--- src/rtl/multicycle_ctrl.sv ---
// Multicycle controller for a shared-datapath MIPS subset.
// It covers ADDU, SUBU, ORI, LW, SW, BEQ and JAL.
// The FSM decodes OP/funct once in DECODE. After that it drives the mux selects
// and write enables for each state.
// FETCH, MEMRD and MEMWR are held until mem_ready completes the memory handshake.
// Optional feature: define MCTRL_PERF_CNT_EN to add the cycle_cnt and instr_cnt
// performance counters and the CNT_W parameter.
module multicycle_ctrl #(
    parameter int STATE_W = 4
`ifdef MCTRL_PERF_CNT_EN
    ,
    parameter int CNT_W   = 32
`endif
) (
    input  logic               clk,
    input  logic               reset,
    input  logic [5:0]         OP,
    input  logic [5:0]         funct,
    input  logic               Zero,
    input  logic               mem_ready,
    output logic               PCWrite,
    output logic               PCWriteCond,
    output logic [1:0]         PCSrc,
    output logic               IorD,
    output logic               IRWrite,
    output logic               MemRead,
    output logic               MemWrite,
    output logic               RegWrite,
    output logic [1:0]         RegDst,
    output logic [1:0]         Mem2Reg,
    output logic               ALUSrcA,
    output logic [1:0]         ALUSrcB,
    output logic [1:0]         EXTOp,
    output logic [1:0]         ALUOp,
    output logic               illegal_op,
    output logic [STATE_W-1:0] state
`ifdef MCTRL_PERF_CNT_EN
    ,
    output logic [CNT_W-1:0]   cycle_cnt,
    output logic [CNT_W-1:0]   instr_cnt
`endif
);

    typedef enum logic [STATE_W-1:0] {
        S_FETCH  = STATE_W'(0),
        S_DECODE = STATE_W'(1),
        S_MEMADR = STATE_W'(2),
        S_MEMRD  = STATE_W'(3),
        S_MEMWB  = STATE_W'(4),
        S_MEMWR  = STATE_W'(5),
        S_REXEC  = STATE_W'(6),
        S_RWB    = STATE_W'(7),
        S_IEXEC  = STATE_W'(8),
        S_IWB    = STATE_W'(9),
        S_BRANCH = STATE_W'(10),
        S_JAL    = STATE_W'(11)
    } state_t;

    localparam logic [5:0] OP_RTYPE = 6'h00;
    localparam logic [5:0] OP_ORI   = 6'h0D;
    localparam logic [5:0] OP_LW    = 6'h23;
    localparam logic [5:0] OP_SW    = 6'h2B;
    localparam logic [5:0] OP_BEQ   = 6'h04;
    localparam logic [5:0] OP_JAL   = 6'h03;
    localparam logic [5:0] FN_ADDU  = 6'h21;
    localparam logic [5:0] FN_SUBU  = 6'h23;

    state_t cur_state;
    state_t next_state;

    // The decoded instruction class is captured in DECODE. Later states then do
    // not depend on OP/funct staying stable.
    logic dec_sw;
    logic dec_sub;

    // Branch resolution is done in the datapath: PCWriteCond is ANDed with Zero there.
    logic unused_zero;
    assign unused_zero = Zero;

    assign state = cur_state;

    // State register: reset aborts any instruction in flight immediately.
    always_ff @(posedge clk or posedge reset) begin
        if (reset) begin
            cur_state <= S_FETCH;
        end else begin
            cur_state <= next_state;
        end
    end

    // Capture the instruction class once, while the FSM is in DECODE.
    always_ff @(posedge clk or posedge reset) begin
        if (reset) begin
            dec_sw  <= 1'b0;
            dec_sub <= 1'b0;
        end else if (cur_state == S_DECODE) begin
            dec_sw  <= (OP == OP_SW);
            dec_sub <= (funct == FN_SUBU);
        end
    end

    // Next-state and Moore outputs. Every output is forced low while reset is high.
    always_comb begin
        next_state  = S_FETCH;
        PCWrite     = 1'b0;
        PCWriteCond = 1'b0;
        PCSrc       = 2'b00;
        IorD        = 1'b0;
        IRWrite     = 1'b0;
        MemRead     = 1'b0;
        MemWrite    = 1'b0;
        RegWrite    = 1'b0;
        RegDst      = 2'b00;
        Mem2Reg     = 2'b00;
        ALUSrcA     = 1'b0;
        ALUSrcB     = 2'b00;
        EXTOp       = 2'b00;
        ALUOp       = 2'b00;
        illegal_op  = 1'b0;
        if (!reset) begin
            case (cur_state)
                S_FETCH: begin
                    MemRead    = 1'b1;
                    ALUSrcB    = 2'b01;
                    IRWrite    = mem_ready;
                    PCWrite    = mem_ready;
                    next_state = mem_ready ? S_DECODE : S_FETCH;
                end
                S_DECODE: begin
                    ALUSrcB = 2'b11;
                    case (OP)
                        OP_RTYPE: begin
                            if (funct == FN_ADDU || funct == FN_SUBU) begin
                                next_state = S_REXEC;
                            end else begin
                                illegal_op = 1'b1;
                                next_state = S_FETCH;
                            end
                        end
                        OP_ORI:        next_state = S_IEXEC;
                        OP_LW, OP_SW:  next_state = S_MEMADR;
                        OP_BEQ:        next_state = S_BRANCH;
                        OP_JAL:        next_state = S_JAL;
                        default: begin
                            illegal_op = 1'b1;
                            next_state = S_FETCH;
                        end
                    endcase
                end
                S_MEMADR: begin
                    ALUSrcA    = 1'b1;
                    ALUSrcB    = 2'b10;
                    next_state = dec_sw ? S_MEMWR : S_MEMRD;
                end
                S_MEMRD: begin
                    MemRead    = 1'b1;
                    IorD       = 1'b1;
                    next_state = mem_ready ? S_MEMWB : S_MEMRD;
                end
                S_MEMWB: begin
                    RegWrite   = 1'b1;
                    Mem2Reg    = 2'b01;
                    next_state = S_FETCH;
                end
                S_MEMWR: begin
                    MemWrite   = 1'b1;
                    IorD       = 1'b1;
                    next_state = mem_ready ? S_FETCH : S_MEMWR;
                end
                S_REXEC: begin
                    ALUSrcA    = 1'b1;
                    ALUOp      = dec_sub ? 2'b01 : 2'b00;
                    next_state = S_RWB;
                end
                S_RWB: begin
                    RegWrite   = 1'b1;
                    RegDst     = 2'b01;
                    next_state = S_FETCH;
                end
                S_IEXEC: begin
                    ALUSrcA    = 1'b1;
                    ALUSrcB    = 2'b10;
                    EXTOp      = 2'b01;
                    ALUOp      = 2'b10;
                    next_state = S_IWB;
                end
                S_IWB: begin
                    RegWrite   = 1'b1;
                    next_state = S_FETCH;
                end
                S_BRANCH: begin
                    ALUSrcA     = 1'b1;
                    ALUOp       = 2'b01;
                    PCWriteCond = 1'b1;
                    PCSrc       = 2'b01;
                    next_state  = S_FETCH;
                end
                S_JAL: begin
                    PCWrite    = 1'b1;
                    PCSrc      = 2'b10;
                    RegWrite   = 1'b1;
                    RegDst     = 2'b10;
                    Mem2Reg    = 2'b10;
                    next_state = S_FETCH;
                end
                default: next_state = S_FETCH;
            endcase
        end
    end

`ifdef MCTRL_PERF_CNT_EN
    // Free-running cycle counter; wraps modulo 2^CNT_W.
    always_ff @(posedge clk or posedge reset) begin
        if (reset) begin
            cycle_cnt <= '0;
        end else begin
            cycle_cnt <= cycle_cnt + CNT_W'(1);
        end
    end

    // Retired-instruction counter: one count per return to FETCH, illegal ops included.
    always_ff @(posedge clk or posedge reset) begin
        if (reset) begin
            instr_cnt <= '0;
        end else if (cur_state != S_FETCH && next_state == S_FETCH) begin
            instr_cnt <= instr_cnt + CNT_W'(1);
        end
    end
`endif

endmodule

--- config.mk ---
export PLATFORM = ihp-sg13g2
export DESIGN_NAME = multicycle_ctrl
export DESIGN_NICKNAME = d
export VERILOG_FILES = /design/src/rtl/multicycle_ctrl.sv
export SDC_FILE = /design/constraint.sdc
export NUM_CORES = 1
export LEC_CHECK = 0
export ABC_CLOCK_PERIOD_IN_PS = 2600
export BUFFER_PORTS_ARGS = -buffer_cell sg13g2_buf_4
export CORE_AREA = 20 20 83 86
export DETAILED_ROUTE_END_ITERATION = 10
export DIE_AREA = 0 0 103 106
export PLACE_DENSITY = 0.58
export SYNTH_ARGS = -nofsm -noshare
export SYNTH_HDL_FRONTEND = slang
export SYNTH_SLANG_ARGS = --single-unit
export TNS_END_PERCENT = 30
--- constraint.sdc ---
create_clock -name clk -period 2.6 [get_ports clk]
set_clock_uncertainty 0.05 [all_clocks]
set_input_delay 0.13 -clock clk [delete_from_list [all_inputs] [get_ports clk]]
set_output_delay 0.13 -clock clk [all_outputs]
set_load 0.02 [all_outputs]
; ---- Word level (Yosys, flattened, before mapping)
; Cells that the tools add are included.
[classes]
n_mux = 41
n_reduce_logical = 10
n_eq_ne = 18
[ops]
columns = operator, count
row1 = 4-bit one-hot mux with 7 select lines, 1
row2 = "6-bit equality test, second input constant", 4
row3 = 1-bit 2-to-1 mux, 22
row4 = 4-bit one-hot mux with 5 select lines, 1
row5 = "4-bit by 3-bit equality test with 1-bit output, second input constant", 4
row6 = "4-bit equality test, second input constant", 4
row7 = 3-bit 2-to-1 mux, 4
row8 = 2-bit one-hot mux with 2 select lines, 3
row9 = 2-bit one-hot mux with 3 select lines, 2
row10 = 2-bit 2-to-1 mux, 5
row11 = "4-bit by 2-bit equality test with 1-bit output, second input constant", 2
row12 = 2-bit OR reduction, 4
row13 = 4-bit OR reduction, 2
row14 = "6-bit by 2-bit equality test with 1-bit output, second input constant", 1
row15 = "6-bit by 3-bit equality test with 1-bit output, second input constant", 1
row16 = "6-bit by 4-bit equality test with 1-bit output, second input constant", 1
row17 = 6-bit zero test, 1
row18 = 5-bit OR reduction, 1
row19 = "4-bit by 1-bit equality test with 1-bit output, second input constant", 1
row20 = 4-bit zero test, 1
row21 = 4-bit 2-to-1 mux, 1
row22 = 1-bit one-hot mux with 2 select lines, 2
row23 = 1-bit logical OR, 1
[totals]
out_inout_bits = 25
in_bits = 16
register_bits = 6

; ---- Longest topological paths before layout
; Gate-level depths: netlist of the first run.
[logic_depth]
word_depth = 6
mapped_depth = 5
ltp_nobuf = 4

; ---- Worst setup path after synthesis of the first run
; No wires, ideal clock.
[synth_timing]
path_kind = register to output
startpoint = reg cur_state[3], in the netlist state[3]
endpoint = out EXTOp[0]
t_required_ns = 2.420
t_arrival_ns = 1.055
slack_ns = 1.365
stages_incl_launch_ff = 5
path_cell_list = dfrbpq_1 > buf_8 > nand2b_1 > nor4_1 > buf_1
[synth_between]
elab_chain_cells = 3
[synth_rtl]
columns = element, line
row1 = start: declaration, 68  ; state_t cur_state;
row2 = start signal: assignment, 87  ; cur_state <= next_state;
row3 = 4-bit equality test, 121  ; case (cur_state)
row4 = 1-bit 2-to-1 mux, 121
row5 = 1-bit 2-to-1 mux, 120  ; if (!reset) begin
row6 = end: declaration, 33  ; output logic [1:0] EXTOp,
; No other way between the ends.

; ---- Worst setup path in the final report of the first run
[layout_timing]
startpoint = reg cur_state[1], in the netlist state[1]
endpoint = out illegal_op
[layout_between]
elab_chain_cells = 3
[layout_rtl]
columns = element, line
row1 = 4-bit by 1-bit equality test with 1-bit output, 121
row2 = 1-bit 2-to-1 mux, 121
row3 = 1-bit 2-to-1 mux, 120
row4 = end: declaration, 35  ; output logic illegal_op,
; No other way between the ends.

==> reports/metrics.cfg, run 1 <==
[drt]
drc_errors = 0
routedWlPerCell_um = 25.2
drt-pass1-iter-count = 4
routed_via_density = 5.62
finalWirelength_um = 3610
drt_iter0_drc = 45
antenna_left = 0
via_count = 804

[critical_path]
critPathLaunchType = flop
r2r_cells = 5
worst-endpoint-arrival_ns = 1.20
r2r_end = state[2]$_DFF_PP0_
reg2reg_from = state[1]$_DFF_PP0_
crit_required_ns = 2.42
end_kind = output port
worst-path-max-fanout = 8
r2r_slack_ns = 1.35
startpoint = state[1]$_DFF_PP0_
criticalPathCategory = reg -> out

[floorplan]
die_w_um = 103
std_cell_rows = 16
core_area_sq_um = 3770
die_h_um = 106
start_util = 0.331
io_pins = 41
taps = 0
fp.dieArea_sq_um = 10900

[timing]
period_share = 0.529
holdWs_ns = 0.106
max_freq_ghz = 0.727
slew_headroom = 0.880
finalCriticalPeriod_ns = 1.38
fin_setup_tns_ns = 0
drv_fanout = 0
drv_slew = 0
tightest_slew_ns = 0.301
setup_slack_ns = 1.22
hold_viol_final = 0
rsz0062_at_grt = no
finalSetupViolCount = 0

[clock_tree]
clock_latency_ns = 0.14
h-tree-depth = 1
cts-buffers-inserted = 3
cts_setup_buffers = 0
cts_max_path_buffers = 2
cts_tree = done
clk_pin_slew_ns = 0.04
root_buffer = buf_2
hold_buffers = 0
cts_resized = 0
cts.sinks = 6

[place]
dp_cells = 140
dp_hpwl_um = 3070
portBuffers = 38
place_congestion = 0.572
dp_slack_ns = 1.38

[cells_and_area]
layout_commonest_cell = buf_4
mostFrequentLayoutCells = buf_4 (38), nor2_1 (13), nor3_1 (10)
layout.cells.non_filler = 143
syn_to_final_growth_pct = 41.9
fillers = 246
drive_gt1_frac = 0.315
num-nets-final = 161
antenna_cells = 0

[power_and_ir_drop]
p_per_area_nw_per_um2 = 136
ir_drop_mv = 1.64
leakage_nw = 136

[synthesis]
yosysWarningCount = 1
yosysTopAreaCellShare = 0.235
ys_ff_latch = 6
synth_cell_types = 30
yosys.area.top_type = dfrbpq_1
synth_fp_nets = 122
syn_inst = 106
syn_area_sq_um = 1250
synth.area.top_cells = dfrbpq_1 (24%), nor2_1 (7.6%), nor3_1 (7.3%)
avgSynthCellArea_sq_um = 11.8
ys_seq_area_frac = 0.235

[global_routing]
overflow = 0
grt_pass1_wl_um = 5640
grt_max_degree = 9
gr-usage-all-layers = 0.0470
antenna_found_initial = 0
grt_pass1_vias = 890

[min_path]
hold_class = in -> reg
hold_path_startpoint = funct[1]
hold_path_end = dec_sub$_DFFE_PP0P_
whs_path_depth = 3

[run_status]
status = complete, no violations

[flow_run]
drv_cap = 0

cell families after synthesis:
logic type / count (synthesis) / synth area share
DFF: 6 / 0.235
buffers and inverters: 17 / 0.110
and+or+nand+nor: 58 / 0.436
other: 1 / 0.00581
xor gates and xnor gates: 3 / 0.0349
muxes: 1 / 0.0145
AOI/OAI and AO/OA: 20 / 0.163
through the flow:
step	instance area [sq um]	power, mW	util
finish	1770	0.241	0.469
global route	1770	0.254	0.469
CTS	1770	0.242	0.469
detailed placement	1740	0.199	0.462
global placement	1740	0.199	0.462
floorplan	1250	0.168	-
worst max-delay path by stage:
| stage | to | slack [ns] |
|---|---|---|
| 5_1_grt | illegal_op | 1.09 |
| 6_report | illegal_op | 1.22 |
| 4_1_cts | illegal_op | 1.22 |
| 2_1_floorplan | EXTOp[0] | 1.36 |
| 3_3_place_gp | dec_sw$_DFFE_PP0P_ | 1.37 |
| 3_5_place_dp | dec_sw$_DFFE_PP0P_ | 1.38 |
state kept, by name (all words and copies together) (netlist names):
name	count
dec_sw	1
dec_sub	1
state	4
synthesized netlist by cell type:
cell / n
xnor2_1: 2
nor3_2: 1
nand2b_1: 7
nand3_1: 2
nor2_1: 13
inv_1: 7
nor4_1: 2
or2_1: 3
buf_1: 6
mux2_1: 1
buf_8: 1
a21oi_1: 6
and3_1: 1
nor3_1: 10
a21o_1: 3
tielo: 1
nand2_1: 8
dfrbpq_1: 6
nor2b_1: 4
nor4_2: 2
or3_1: 1
buf_4: 1
a221oi_1: 1
nand3b_1: 1
nand4_1: 2
a22oi_1: 3
o21ai_1: 7
nand2b_2: 1
xor2_1: 1
buf_2: 2
area by class of cell:
type / instances / area [sq um] / area share
sequential: 6 / 294 / 0.166
timing repair buffer: 44 / 595 / 0.336
inverter: 7 / 38.1 / 0.0215
multi-input combinational: 82 / 809 / 0.457
tie: 1 / 7.26 / 0.00410
clock buffer: 3 / 27.2 / 0.0154
where the power goes:
part	switching (mW)	internal (mW)	total, mW
clock	0.0200	0.0226	0.0427
sequential	0.00296	0.128	0.131
combinational	0.0349	0.0317	0.0666
worst max-delay path, stage by stage, from the launching register on:
cell      delay [ns]
dfrbpq_1        0.26
buf_1           0.18
nand2b_2        0.21
nor2_1          0.15
o21ai_1         0.07
nor2_1          0.07
buf_4           0.11
layer usage:
metal	wire, um	up-vias	track usage
Metal4	0	0	0
Metal5	0	-	0
Metal1	-	435	-
Metal3	1780	0	0.0777
Metal2	1830	369	0.116
Note: power is estimated with default switching activity, not from simulation.
==> run 2, diff against run 1 <==
--- a/config.mk
+++ b/config.mk
@@ -5,7 +5,7 @@
 export SDC_FILE = /design/constraint.sdc
 export NUM_CORES = 1
 export LEC_CHECK = 0
-export ABC_CLOCK_PERIOD_IN_PS = 2600
+export ABC_CLOCK_PERIOD_IN_PS = 1300
 export BUFFER_PORTS_ARGS = -buffer_cell sg13g2_buf_4
 export CORE_AREA = 20 20 83 86
 export DETAILED_ROUTE_END_ITERATION = 10
==> constraint.sdc (replaced) <==
create_clock -name clk -period 1.3 [get_ports clk]
set_clock_uncertainty 0.05 [all_clocks]
set_input_delay 0.065 -clock clk [delete_from_list [all_inputs] [get_ports clk]]
set_output_delay 0.065 -clock clk [all_outputs]
set_load 0.02 [all_outputs]
==> reports/metrics.cfg, run 2 (synthesis results as in run 1) <==
[drt]
finalWirelength_um = 3620  ; was 3610 um
drt_iter0_drc = 48  ; was 45
metal3WireLength_um = 1790  ; was 1780 um
drc_errors = 0  ; unchanged
via_count = 826  ; was 804
highest_layer = Metal3  ; unchanged
drt-pass1-iter-count = 3  ; was 4
antenna_left = 0  ; unchanged
routed_via_density = 5.70  ; was 5.62
routedWlPerCell_um = 25.0  ; was 25.2 um
wl_metal4_um = 0  ; unchanged
wl_metal2_um = 1830  ; about the same

[cells_and_area]
layout_commonest_cell = buf_4  ; unchanged
mostFrequentLayoutCells = buf_4 (38), nor2_1 (13), nor3_1 (10)  ; unchanged
drive_gt1_frac = 0.310  ; was 0.315
antenna_cells = 0  ; unchanged
num-nets-final = 163  ; was 161
fillers = 258  ; was 246
syn_to_final_growth_pct = 43.0  ; was 41.9%
largest_register_ffs = 4  ; unchanged

[floorplan]
taps = 0  ; unchanged
start_util = 0.331  ; unchanged
die_h_um = 106  ; unchanged
std_cell_rows = 16  ; unchanged
core_area_sq_um = 3770  ; unchanged
io_pins = 41  ; unchanged
die_w_um = 103  ; unchanged
fp.dieArea_sq_um = 10900  ; unchanged

[critical_path]
crit_slowest_cell = dfrbpq_1  ; unchanged
crit_chain = buf_1 > nor2b_1 > a21oi_1 > nor3_1 > buf_4  ; was buf_1 > nand2b_2 > nor2_1 > o21ai_1 > nor2_1 > buf_4
cp_slowest_stage_delay_ns = 0.27  ; was 0.26 ns
end_kind = output port  ; unchanged
critPathLaunchType = flop  ; unchanged
worst-endpoint-arrival_ns = 1.09  ; was 1.20 ns
criticalPathCategory = reg -> out  ; unchanged
crit_required_ns = 1.19  ; was 2.42 ns
worst-path-max-fanout = 8  ; unchanged

[timing]
fin_setup_tns_ns = 0  ; unchanged
slew_headroom = 0.870  ; was 0.880
setup_slack_ns = 0.0997  ; was 1.22 ns
rsz0062_at_grt = no  ; unchanged
finalSetupViolCount = 0  ; unchanged
drv_slew = 0  ; unchanged
tightest_slew_ns = 0.327  ; was 0.301 ns
drv_fanout = 0  ; unchanged
period_share = 0.923
finalCriticalPeriod_ns = 1.20
max_freq_ghz = 0.833
hold_viol_final = 0  ; unchanged

[power_and_ir_drop]
p_per_area_nw_per_um2 = 268  ; was 136 nW/um^2
leakage_nw = 132  ; was 136 nW
ir_drop_mv = 1.48  ; was 1.64 mV

[global_routing]
gr-usage-all-layers = 0.0468  ; was 0.0470
grt_max_degree = 9  ; unchanged
grt_pass1_wl_um = 5680  ; was 5640 um
grt_pass1_vias = 891  ; was 890
antenna_found_initial = 0  ; unchanged
overflow = 0  ; unchanged

[place]
place_congestion = 0.574  ; was 0.572
portBuffers = 38  ; unchanged
dp_slack_ns = 0.242  ; was 1.38 ns
dp_hpwl_um = 3100  ; was 3070 um

[clock_tree]
h-tree-depth = 1  ; unchanged
hold_buffers = 0  ; unchanged
cts_max_path_buffers = 2  ; unchanged
cts_resized = 0  ; unchanged
cts_setup_buffers = 0  ; unchanged
clk_pin_slew_ns = 0.04  ; about the same
cts_tree = done  ; unchanged
clock_latency_ns = 0.14  ; about the same
cts-buffers-inserted = 3  ; unchanged
root_buffer = buf_2  ; unchanged
cts.sinks = 6  ; unchanged

[flow_run]
drv_cap = 0  ; unchanged

[min_path]
hold_class = in -> reg  ; unchanged

[run_status]
status = complete, no violations  ; unchanged

[run 2: final cells by class]
| type | count | area, sq um | share of cell area |
|---|---|---|---|
| sequential | 6 | 294 | 0.165 |
| timing repair buffer | 46 | 610 | 0.341 |
| tie | 1 | 7.26 | 0.00407 |
| inverter | 7 | 38.1 | 0.0213 |
| clock buffer | 3 | 27.2 | 0.0152 |
| multi-input combinational | 82 | 809 | 0.453 |
[run 2: final timing paths]
check / startpoint / endpoint / slack (ns) / depth (start not counted)
max in group asynchronous: reset / state[3]$_DFF_PP0_ / 0.77 / 3
min reg2reg: dec_sub$_DFFE_PP0P_ / dec_sub$_DFFE_PP0P_ / 0.26 / 2
min: funct[1] / dec_sub$_DFFE_PP0P_ / 0.04 / 3
min in group asynchronous: reset / state[1]$_DFF_PP0_ / 0.41 / 3
max: state[2]$_DFF_PP0_ / ALUOp[0] / 0.1 / 5
max reg2reg: state[1]$_DFF_PP0_ / state[0]$_DFF_PP0_ / 0.21 / 5
[run 2: power by group]
part / switching, mW / total, mW / internal, mW
Clock: 0.0365 / 0.0817 / 0.0452
Sequential: 0.00542 / 0.262 / 0.257
Combinational: 0.0710 / 0.135 / 0.0636
[run 2: worst max-delay path: cells and delay by family (launching register included)]
kind	cells	cell delay [ns]
and+or+nand+nor	2	0.26
DFF	1	0.27
AOI/OAI and AO/OA	1	0.09
buffers and inverters	2	0.32
[run 2: per-stage QoR]
stage                     power (mW)  hold WS [ns]  cells  utilization  instance area, sq um
after CTS                      0.482        0.0410    145        0.473                  1790
after floorplan                0.336         0.114    106            -                  1250
after global placement         0.399         0.188    142        0.466                  1760
after global routing           0.503        0.0468    145        0.473                  1790
after detailed placement       0.401         0.190    142        0.466                  1760
final                          0.479        0.0430    145        0.473                  1790
[run 2: layer usage]
metal	global-route usage	up-vias
Metal5	0	-
Metal4	0	0
Metal3	0.0777	0
Metal2	0.115	387
Metal1	-	439
==> run 3, diff against run 2 <==
--- a/config.mk
+++ b/config.mk
@@ -5,12 +5,12 @@
 export SDC_FILE = /design/constraint.sdc
 export NUM_CORES = 1
 export LEC_CHECK = 0
-export ABC_CLOCK_PERIOD_IN_PS = 1300
+export ABC_CLOCK_PERIOD_IN_PS = 1000
 export BUFFER_PORTS_ARGS = -buffer_cell sg13g2_buf_4
 export CORE_AREA = 20 20 83 86
 export DETAILED_ROUTE_END_ITERATION = 10
 export DIE_AREA = 0 0 103 106
-export PLACE_DENSITY = 0.58
+export PLACE_DENSITY = 0.6
 export SYNTH_ARGS = -nofsm -noshare
 export SYNTH_HDL_FRONTEND = slang
 export SYNTH_SLANG_ARGS = --single-unit
==> constraint.sdc (replaced) <==
create_clock -name clk -period 1 [get_ports clk]
set_clock_uncertainty 0.05 [all_clocks]
set_input_delay 0.05 -clock clk [delete_from_list [all_inputs] [get_ports clk]]
set_output_delay 0.05 -clock clk [all_outputs]
set_load 0.02 [all_outputs]
==> reports/metrics.cfg, run 3 (synthesis results as in run 1) <==
[floorplan]
die_h_um = 106  ; unchanged
start_util = 0.331  ; unchanged
core_area_sq_um = 3770  ; unchanged
std_cell_rows = 16  ; unchanged
die_w_um = 103  ; unchanged
taps = 0  ; unchanged
fp.dieArea_sq_um = 10900  ; unchanged
io_pins = 41  ; unchanged

[min_path]
hold_path_startpoint = funct[1]  ; unchanged
whs_path_depth = 3  ; unchanged
hold_class = in -> reg  ; unchanged
hold_path_end = dec_sub$_DFFE_PP0P_  ; unchanged

[cells_and_area]
largest_register_ffs = 4  ; unchanged
fillers = 239  ; was 258
num-nets-final = 186  ; was 163
utilization = 0.559  ; was 0.473
layout_commonest_cell = buf_4  ; unchanged
layout.cells.non_filler = 168  ; was 145
multiInputGateArea_sq_um = 893  ; was 809 sq um
drive_gt1_frac = 0.429  ; was 0.310
antenna_cells = 0  ; unchanged
syn_to_final_growth_pct = 68.9  ; was 43.0%
regArea_sq_um = 301  ; was 294 sq um
mostFrequentLayoutCells = buf_4 (39), buf_1 (22), nor2_1 (10)  ; was buf_4 (38), nor2_1 (13), nor3_1 (10)

[global_routing]
gr-usage-all-layers = 0.0469  ; was 0.0468
grt_max_degree = 9  ; unchanged
antenna_found_initial = 0  ; unchanged
overflow = 0  ; unchanged
grt_pass1_vias = 911  ; was 891
busiest_layer = Metal2  ; unchanged
use_metal2 = 0.123  ; was 0.115
grtUsagemetal3 = 0.0724  ; was 0.0777
grtUsagemetal4 = 0  ; unchanged
grt_pass1_wl_um = 5670  ; was 5680 um

[timing]
drv_fanout = 0  ; unchanged
max_freq_ghz = 1.00
rsz0062_at_grt = yes  ; was no
hold_viol_final = 0  ; unchanged
finalSetupViolCount = 0  ; unchanged
period_share = 0.998
finalCriticalPeriod_ns = 0.998
slew_headroom = 0.919  ; was 0.870
tightest_slew_ns = 0.203  ; was 0.327 ns
holdWs_ns = 0.0344  ; was 0.0430 ns
fin_setup_tns_ns = 0  ; unchanged
drv_slew = 0  ; unchanged

[drt]
drt_iter0_drc = 40  ; was 48
drc_errors = 0  ; unchanged
via_count = 898  ; was 826
routedWlPerCell_um = 23.4  ; was 25.0 um
routed_via_density = 5.35  ; was 5.70
finalWirelength_um = 3930  ; was 3620 um
drt-pass1-iter-count = 4  ; was 3
antenna_left = 0  ; unchanged

[clock_tree]
cts_max_path_buffers = 2  ; unchanged
cts_tree = done  ; unchanged
hold_buffers = 0  ; unchanged
h-tree-depth = 1  ; unchanged
clock_latency_ns = 0.14  ; about the same
root_buffer = buf_2  ; unchanged
cts.sinks = 6  ; unchanged
clk_pin_slew_ns = 0.04  ; about the same
cts-buffers-inserted = 3  ; unchanged

[critical_path]
crit_slowest_cell = dfrbpq_2  ; was dfrbpq_1
end_kind = output port  ; unchanged
critPathLaunchType = flop  ; unchanged
worst-endpoint-arrival_ns = 0.90  ; was 1.09 ns
worst-path-max-fanout = 6  ; was 8
r2r_cells = 5  ; unchanged
criticalPathCategory = reg -> out  ; unchanged
reg2reg_from = state[1]$_DFF_PP0_  ; unchanged
crit_chain = buf_8 > nor2_2 > nand2_2 > mux2_1 > nor3_2 > buf_4  ; was buf_1 > nor2b_1 > a21oi_1 > nor3_1 > buf_4
crit_required_ns = 0.90  ; was 1.19 ns
cp_slowest_stage_delay_ns = 0.21  ; was 0.27 ns
r2r_slack_ns = 0.05  ; was 0.21 ns
r2r_end = state[0]$_DFF_PP0_  ; unchanged

[power_and_ir_drop]
leakage_nw = 116  ; was 132 nW
finalPower_mw = 0.670  ; was 0.479 mW
ir_drop_mv = 5.79  ; was 1.48 mV
p_per_area_nw_per_um2 = 318  ; was 268 nW/um^2

[flow_run]
drv_cap = 0  ; unchanged

[place]
place_congestion = 0.568  ; was 0.574
portBuffers = 38  ; unchanged
dp_hpwl_um = 3170  ; was 3100 um
dp_cells = 150  ; was 142

[run_status]
status = complete, no violations  ; unchanged

run 3: final cells by class:
| class | instances | share of cell area |
|---|---|---|
| flip-flops and latches | 6 | 0.143 |
| clock buffers | 3 | 0.0129 |
| tie cells | 1 | 0.00344 |
| multi-input cells | 82 | 0.423 |
| inverters | 7 | 0.0181 |
| repair buffers | 69 | 0.399 |
run 3: how the worst max path moves through the flow:
stage,startpoint,endpoint,slack (ns),cells past startpoint
2_1_floorplan,state[3]$_DFF_PP0_,PCSrc[0],-0.07,4
3_3_place_gp,state[2]$_DFF_PP0_,ALUOp[0],0.04,5
3_5_place_dp,state[1]$_DFF_PP0_,state[0]$_DFF_PP0_,0.03,5
4_1_cts,state[2]$_DFF_PP0_,EXTOp[0],-0.009,4
5_1_grt,state[0]$_DFF_PP0_,ALUSrcB[1],-0.06,6
6_report,state[0]$_DFF_PP0_,PCWrite,0.002,6
run 3: repair_timing:
action / 4_1_cts / 5_1_grt
setup buffers: 10 / 6
resized for setup: 12 / 16
pin swaps: 2 / 9
endpoints found under the setup margin: 14 / 19
run 3: metal layers:
metal   vias up  share of wire  routed length, um
Metal5        -              0                  0
Metal4        0          0.015                 58
Metal3       12           0.42               1650
Metal2      403           0.56               2220
Metal1      483              -                  -
run 3: stage by stage:
step                worst slack [ns]  area (sq um)
CTS                         -0.00934          1980
floorplan                    -0.0682          1270
global placement              0.0396          1840
global route                 -0.0604          2110
finish                       0.00188          2110
detailed placement            0.0293          1840
run 3: worst max-delay path: cells and delay by family (launching register included):
family | cells | cell delay, ns
DFF | 1 | 0.21
muxes | 1 | 0.12
and+or+nand+nor | 3 | 0.21
buffers and inverters | 2 | 0.21
run 3: power breakdown:
| group | switching (mW) | internal (mW) |
|---|---|---|
| clock network | 0.0467 | 0.0587 |
| logic | 0.109 | 0.113 |
| registers | 0.00628 | 0.336 |
| total | 0.162 | 0.508 |
